## config.mk

```make
export PLATFORM = asap7
export DESIGN_NAME = alu_seq_flat
export DESIGN_NICKNAME = d
export VERILOG_FILES = /design/src/rtl/alu_pkg.sv /design/src/rtl/alu_seq_if.sv /design/src/rtl/alu_mul_seq.sv /design/src/rtl/alu_seq.sv /design/src/flat_wrapper.sv
export SDC_FILE = /design/constraint.sdc
export NUM_CORES = 1
export LEC_CHECK = 0
export BUFFER_PORTS_ARGS = -buffer_cell BUFx2_ASAP7_75t_R
export CORE_MARGIN = 1
export CORE_UTILIZATION = 35
export CORNER = BC
export DETAILED_ROUTE_END_ITERATION = 7
export PLACE_DENSITY = 0.64
export SETUP_SLACK_MARGIN = 10.0
export SYNTH_ARGS = -nofsm -noshare
export SYNTH_HDL_FRONTEND = slang
export SYNTH_SLANG_ARGS = --single-unit
```

## constraint.sdc

```tcl
# times in ps, capacitances in fF
create_clock -name clk -period 810 [get_ports clk]
set_input_delay 81 -clock clk [delete_from_list [all_inputs] [get_ports clk]]
set_output_delay 81 -clock clk [all_outputs]
set_load 2 [all_outputs]
```

## src/rtl/alu_pkg.sv

```systemverilog
// Shared definitions for the sequential ALU: op encodings, FSM states and the flag bundle.
package alu_pkg;

   localparam logic [2:0] OP_ADD  = 3'b000;
   localparam logic [2:0] OP_SUB  = 3'b001;
   localparam logic [2:0] OP_AND  = 3'b010;
   localparam logic [2:0] OP_OR   = 3'b011;
   localparam logic [2:0] OP_NOT  = 3'b100;
   localparam logic [2:0] OP_XOR  = 3'b101;
   localparam logic [2:0] OP_MUL  = 3'b110;
   localparam logic [2:0] OP_RSVD = 3'b111;

   typedef enum logic [1:0] {
      IDLE     = 2'd0,
      MUL_BUSY = 2'd1,
      DONE     = 2'd2
   } alu_state_t;

   typedef struct packed {
      logic zero;
      logic carry;
      logic ovf;
      logic err;
   } alu_flags_t;

   function automatic logic is_mul(input logic [2:0] op);
      return op == OP_MUL;
   endfunction

endpackage

```

## src/rtl/alu_seq_if.sv

```systemverilog
// Operand/result handshake bundle between the issuing controller (master) and the ALU (slave).
interface alu_seq_if #(
   parameter int WIDTH = 8
);
   localparam int RES_W = 2 * WIDTH;

   logic             in_valid;
   logic             in_ready;
   logic [WIDTH-1:0] a;
   logic [WIDTH-1:0] b;
   logic [2:0]       op;
   logic             out_valid;
   logic             out_ready;
   logic [RES_W-1:0] result;
   logic             flag_zero;
   logic             flag_carry;
   logic             flag_ovf;
   logic             flag_err;

   modport master (
      output in_valid, a, b, op, out_ready,
      input  in_ready, out_valid, result, flag_zero, flag_carry, flag_ovf, flag_err
   );

   modport slave (
      input  in_valid, a, b, op, out_ready,
      output in_ready, out_valid, result, flag_zero, flag_carry, flag_ovf, flag_err
   );

endinterface

```

## src/rtl/alu_mul_seq.sv

```systemverilog
// Shift-add unsigned multiplier: one partial product per cycle, WIDTH cycles after start.
module alu_mul_seq #(
   parameter int WIDTH = 8
) (
   input  logic               clk,
   input  logic               rst,
   input  logic               start,
   input  logic [WIDTH-1:0]   a,
   input  logic [WIDTH-1:0]   b,
   output logic               busy,
   output logic               done,
   output logic [2*WIDTH-1:0] product
);

   localparam int RES_W = 2 * WIDTH;
   localparam int CNT_W = $clog2(WIDTH + 1);

   logic [RES_W-1:0] mcand;
   logic [RES_W-1:0] acc;
   logic [WIDTH-1:0] mplier;
   logic [CNT_W-1:0] count;

   // done is a single-cycle pulse raised once the last partial product has been added
   always_ff @(posedge clk) begin
      if (!rst) begin
         mcand  <= '0;
         acc    <= '0;
         mplier <= '0;
         count  <= '0;
         busy   <= 1'b0;
         done   <= 1'b0;
      end else begin
         done <= 1'b0;
         if (busy) begin
            if (mplier[0]) begin
               acc <= acc + mcand;
            end
            mcand  <= mcand << 1;
            mplier <= mplier >> 1;
            count  <= count - CNT_W'(1);
            if (count == CNT_W'(1)) begin
               busy <= 1'b0;
               done <= 1'b1;
            end
         end else if (start) begin
            mcand  <= {{WIDTH{1'b0}}, a};
            mplier <= b;
            acc    <= '0;
            count  <= CNT_W'(WIDTH);
            busy   <= 1'b1;
         end
      end
   end

   assign product = acc;

endmodule

```

## src/rtl/alu_seq.sv

```systemverilog
// Registered ALU with valid/ready handshakes, status flags and a multi-cycle multiply.
module alu_seq
   import alu_pkg::*;
#(
   parameter int WIDTH = 8
) (
   input logic      clk,
   input logic      rst,
   alu_seq_if.slave bus
);

   localparam int RES_W = 2 * WIDTH;

   alu_state_t       state;
   alu_state_t       state_nxt;
   logic             accept;
   logic             load_single;
   logic             load_mul;
   logic             mul_start;
   logic             mul_busy;
   logic             mul_done;
   logic [RES_W-1:0] product;
   logic [RES_W-1:0] res_c;
   logic [RES_W-1:0] res_q;
   alu_flags_t       flg_c;
   alu_flags_t       flg_mul;
   alu_flags_t       flg_q;
   logic [WIDTH:0]   sum;
   logic [WIDTH:0]   diff;

   // in_ready looks straight through to out_ready so a consumed result can be replaced on the same edge
   assign bus.in_ready = ((state == IDLE) && !mul_busy) || ((state == DONE) && bus.out_ready);
   assign accept       = bus.in_valid && bus.in_ready;
   assign mul_start    = accept && is_mul(bus.op);
   assign load_single  = accept && !is_mul(bus.op);
   assign load_mul     = (state == MUL_BUSY) && mul_done;

   alu_mul_seq #(
      .WIDTH(WIDTH)
   ) u_mul (
      .clk    (clk),
      .rst    (rst),
      .start  (mul_start),
      .a      (bus.a),
      .b      (bus.b),
      .busy   (mul_busy),
      .done   (mul_done),
      .product(product)
   );

   // Single-cycle datapath; the extra bit of sum/diff is the carry/borrow
   always_comb begin
      sum   = {1'b0, bus.a} + {1'b0, bus.b};
      diff  = {1'b0, bus.a} - {1'b0, bus.b};
      res_c = '0;
      flg_c = '0;
      case (bus.op)
         OP_ADD: begin
            res_c       = {{(WIDTH-1){1'b0}}, sum};
            flg_c.carry = sum[WIDTH];
            flg_c.ovf   = (bus.a[WIDTH-1] == bus.b[WIDTH-1]) && (sum[WIDTH-1] != bus.a[WIDTH-1]);
         end
         OP_SUB: begin
            res_c       = {{WIDTH{1'b0}}, diff[WIDTH-1:0]};
            flg_c.carry = diff[WIDTH];
            flg_c.ovf   = (bus.a[WIDTH-1] != bus.b[WIDTH-1]) && (diff[WIDTH-1] != bus.a[WIDTH-1]);
         end
         OP_AND: res_c = {{WIDTH{1'b0}}, bus.a & bus.b};
         OP_OR:  res_c = {{WIDTH{1'b0}}, bus.a | bus.b};
         OP_XOR: res_c = {{WIDTH{1'b0}}, bus.a ^ bus.b};
         OP_NOT: begin
            if (bus.a != '0) begin
               res_c = {{WIDTH{1'b0}}, ~bus.a};
            end else if (bus.b != '0) begin
               res_c = {{WIDTH{1'b0}}, ~bus.b};
            end
         end
         OP_RSVD: flg_c.err = 1'b1;
         default: res_c = '0;
      endcase
      flg_c.zero = (res_c == '0);
   end

   always_comb begin
      flg_mul       = '0;
      flg_mul.zero  = (product == '0);
      flg_mul.ovf   = (product[RES_W-1:WIDTH] != '0);
   end

   always_comb begin
      state_nxt = state;
      case (state)
         IDLE: begin
            if (accept) begin
               state_nxt = is_mul(bus.op) ? MUL_BUSY : DONE;
            end
         end
         MUL_BUSY: begin
            if (mul_done) begin
               state_nxt = DONE;
            end
         end
         DONE: begin
            if (bus.out_ready) begin
               if (accept) begin
                  state_nxt = is_mul(bus.op) ? MUL_BUSY : DONE;
               end else begin
                  state_nxt = IDLE;
               end
            end
         end
         default: state_nxt = IDLE;
      endcase
   end

   // Result and flags only move on entry to DONE, so they stay frozen under backpressure
   always_ff @(posedge clk) begin
      if (!rst) begin
         state <= IDLE;
         res_q <= '0;
         flg_q <= '0;
      end else begin
         state <= state_nxt;
         if (load_single) begin
            res_q <= res_c;
            flg_q <= flg_c;
         end else if (load_mul) begin
            res_q <= product;
            flg_q <= flg_mul;
         end
      end
   end

   assign bus.out_valid  = (state == DONE);
   assign bus.result     = res_q;
   assign bus.flag_zero  = flg_q.zero;
   assign bus.flag_carry = flg_q.carry;
   assign bus.flag_ovf   = flg_q.ovf;
   assign bus.flag_err   = flg_q.err;

endmodule

```

## src/flat_wrapper.sv

```systemverilog
// flat-port wrapper written by rule: the top's interface ports become plain ports
module alu_seq_flat import alu_pkg::*;
#(
   parameter int WIDTH = 8
)
  (clk, rst, bus_in_valid, bus_a, bus_b, bus_op, bus_out_ready, bus_in_ready, bus_out_valid, bus_result, bus_flag_zero, bus_flag_carry, bus_flag_ovf, bus_flag_err);
  alu_seq_if #(.WIDTH(WIDTH)) bus_i ();
  input logic clk;
  input logic rst;
  input wire logic [$bits(bus_i.in_valid)-1:0] bus_in_valid;
  input wire logic [$bits(bus_i.a)-1:0] bus_a;
  input wire logic [$bits(bus_i.b)-1:0] bus_b;
  input wire logic [$bits(bus_i.op)-1:0] bus_op;
  input wire logic [$bits(bus_i.out_ready)-1:0] bus_out_ready;
  output wire logic [$bits(bus_i.in_ready)-1:0] bus_in_ready;
  output wire logic [$bits(bus_i.out_valid)-1:0] bus_out_valid;
  output wire logic [$bits(bus_i.result)-1:0] bus_result;
  output wire logic [$bits(bus_i.flag_zero)-1:0] bus_flag_zero;
  output wire logic [$bits(bus_i.flag_carry)-1:0] bus_flag_carry;
  output wire logic [$bits(bus_i.flag_ovf)-1:0] bus_flag_ovf;
  output wire logic [$bits(bus_i.flag_err)-1:0] bus_flag_err;
  assign bus_i.in_valid = bus_in_valid;
  assign bus_i.a = bus_a;
  assign bus_i.b = bus_b;
  assign bus_i.op = bus_op;
  assign bus_i.out_ready = bus_out_ready;
  assign bus_in_ready = bus_i.in_ready;
  assign bus_out_valid = bus_i.out_valid;
  assign bus_result = bus_i.result;
  assign bus_flag_zero = bus_i.flag_zero;
  assign bus_flag_carry = bus_i.flag_carry;
  assign bus_flag_ovf = bus_i.flag_ovf;
  assign bus_flag_err = bus_i.flag_err;
  alu_seq #(.WIDTH(WIDTH)) u_core (.clk(clk), .rst(rst), .bus(bus_i));
endmodule
```

==> results.yml <==
outcome:
  status: "finished clean"
cts:
  cts_buffers: 9
  cts_setup_buffers: 0
  cts_root_buf: "BUFx4"
  clk_latency_ps: 49
  clockBufferDepth: 2
  clkTransAtPathRegs_ps: 18
  cts_tree: "done"
  cts_resized: 0
  htreeDepth: 3
  numClockSinks: 68
  cts_hold_buf: 0
cells_and_area:
  layout.nets: 712
  layout-drive-gt1-share: 0.397
  antennaDiodeCount: 0
  layoutNonFillerInstCount: 800
  final_util: 0.375
  area_growth_pct: 5.02
sta:
  max_clock_freq_ghz: 2.62
  holdWs_ps: 40.1
  rsz0062_at_grt: "no"
  max_slew.worst_pin.slew_ps: 226
  finalSetupViolations: 0
  timing.setup.tns_ps: 0
  finalCriticalPeriod_ps: 382
  setup_ws_ps: 428
  hold_viol: 0
  drv_slew: 0
  worst_clock_skew_ps: 3.37
  max-slew-margin-rel: 0.294
  fin_crit_sh: 0.471
detailed_routing:
  num_vias: 6183
  drc: 0
  viasPerCell: 7.73
  drtIter0Drc: 165
  wl_per_cell_microns: 2.22
  drt_wl_total_microns: 1780
  antenna_left: 0
  first_pass_iters: 4
grt:
  track_usage: 0.0718
  grt_max_degree: 46
  grt_pass1_wl_microns: 2810
  grt_pass1_vias: 5497
  grt.overflow.total: 0
die:
  die_y_microns: 17.4
  core_sq_um: 232
  fp-row-count: 56
  die_x_microns: 17.4
  initial_utilization: 0.357
  fp.dieArea_sq_um: 302
  ioPinCount: 45
power:
  peakVddDrop_v: 0.00100
  powerDensity_nw_per_um2: 3870
  internal_power_mw: 0.238
  power_frac_seq: 0.406
  swShare: 0.292
  leakage_nw: 57.2
  p_sw_mw: 0.0984
  p_comb_frac: 0.233
  p_clk_frac: 0.361
job:
  maxCapViolations: 0
setup_path:
  critPathRequiredTime_ps: 849
  startpoint_type: "input port"
  crit_path_end: "u_core.bus.flag_zero"
  timing.rr.end: "u_core.bus.flag_zero"
  path_class: "input port to flip-flop"
  reg2reg_from: "u_core.u_mul.busy"
  cp_max_fo: 7
  endpoint_kind: "flip-flop"
  worstPathArrival_ps: 421
  critPathLaunch: "bus_a[0]"
  r2r_slack_ps: 435
  ff2ff_path_depth: 7
yosys:
  yosysSeqAreaShare: 0.240
  yosys-top-cells-count: "68 x DFFHQNx1, 68 x INVx1, 57 x BUFx2"
  synth_flop_cell: "DFFHQNx1"
  synth_top_area_cell: "DFFHQNx1"
  ys.warnings.count: 1
  synth_area_sq_um: 82.7
  syn_area_per_cell_sq_um: 0.120
  yosysUniqueCellTypes: 42
  synth.top_cell.area_share: 0.240
  syn_nets: 718
  synthXorXnorAreaFrac: 0.0543
  synth_comb_area_leader: "compound AO/OA/AOI/OAI gates"
  ys_ff_latch: 68
  synth-compound-area-share: 0.331
  synthAdderAreaFrac: 0.0434
  synthTopCellsByArea: "DFFHQNx1 24%, OA211x2 7.0%, BUFx2 5.0%, AO21x1 4.9%, OA21x2 4.7%"
  synthArstFlopShare: 0
  syn-instance-count: 689
  synth-simple-area-share: 0.238
placed_design:
  dp_worst_setup_slack_ps: 376
  dp_hpwl_microns: 1300
  dp_cells: 784
  place_congestion: 0.581
  portBuffers: 44
min_path:
  min_path_type: "flip-flop to flip-flop"
-- layer usage --
layer  routed length, microns  up-vias  global-route usage
M1                          -     2406                   -
M2                        751     3398               0.178
M3                        838      339               0.136
M4                        146       40              0.0195
M5                         40        0              0.0176
M6                          0        0                   0
M7                          0        -                   0
-- state kept, by name, indices dropped and copies added, names as in the netlist --
register and count:
u_core.bus.flag_err 1, u_core.bus.flag_carry 1, u_core.u_mul.busy 1, u_core.u_mul.mcand 16, u_core.state 2, u_core.bus.result 16
u_core.bus.flag_zero 1, u_core.u_mul.mplier 8, u_core.bus.flag_ovf 1, u_core.u_mul.count 4, u_core.u_mul.done 1, u_core.u_mul.product 16
-- critical path, cell delays in order --
cell and delay (ps):
BUFx2 18, NAND2x1 9, INVx1 10, FAx1 14
INVx1 16, FAx1 32, MAJx2 29, AO221x1 26
NAND2x1 16, FAx1 37, INVx1 8, AO32x1 21
AO32x1 22, AO21x1 21, AOI211x1 11, AND5x1 31
AO22x2 17
-- power groups by stage --
stage | sequential (mW) | combinational, mW | clock (mW)
after floorplan | 0.139 | 0.0693 | 0
after global placement | 0.141 | 0.0780 | 0
after detailed placement | 0.141 | 0.0782 | 0
after CTS | 0.137 | 0.0783 | 0.122
after global routing | 0.137 | 0.0818 | 0.126
final | 0.137 | 0.0783 | 0.121
-- layout by cell type, fill, tap and decap left out, drive strengths merged --
cell,netlist,layout
AOI211,18,18
OR4,5,5
OAI22,3,3
OR3,20,20
FA,6,6
NAND3,3,3
MAJ,18,18
NAND2,42,42
NOR3,3,3
OR2,24,24
AO32,8,8
OA22,1,1
OAI21,16,16
INV,69,72
AOI221,5,5
AO222,1,1
DFFHQN,68,68
AND4,11,11
OA221,1,1
AO21,46,46
AOI22,1,1
XOR2,8,8
OR5,4,4
AO31,1,1
XNOR2,20,20
AND5,3,3
AND3,32,32
OA31,6,6
OA222,1,1
OA21,38,38
AOI21,11,11
NOR2,30,30
BUF,62,58
AO221,9,9
AND2,38,38
AO22,4,4
AO211,3,3
OA211,50,50
-- through the flow --
stage	instance area (sq um)	total power, mW
final	86.9	0.336
after global placement	84.6	0.219
after global routing	86.9	0.345
after CTS	86.9	0.337
after detailed placement	84.6	0.220
after floorplan	82.7	0.209
-- worst min-delay path by stage --
stage | startpoint | endpoint | slack (ps) | cells past startpoint
global placement | u_core.u_mul.mplier[1] | u_core.u_mul.mplier[0] | 41 | 1
finish | u_core.u_mul.mplier[4] | u_core.u_mul.mplier[3] | 40 | 1
CTS | u_core.u_mul.mplier[4] | u_core.u_mul.mplier[3] | 40 | 1
global route | u_core.u_mul.mplier[4] | u_core.u_mul.mplier[3] | 41 | 1
floorplan | u_core.u_mul.mplier[1] | u_core.u_mul.mplier[0] | 40 | 1
detailed placement | u_core.u_mul.mplier[3] | u_core.u_mul.mplier[2] | 41 | 1
-- cells by family after synthesis --
| family | count (synthesis) |
|---|---|
| AO/OA/AOI/OAI | 223 |
| flip-flops | 68 |
| XOR/XNOR | 28 |
| buffers and inverters | 131 |
| AND/OR/NAND/NOR | 215 |
| adder cells (fa/ha/maj) | 24 |
-- cell type report --
class                   instances  area (sq um)
multi-input cells             490          55.2
clock buffers                  13          2.06
flip-flops and latches         68          19.8
clock inverters                 3         0.248
inverters                      69          3.03
repair buffers                 45          3.30
well taps                     112          3.27
fillers                      1156           145
(Power assumes the default switching activity.)
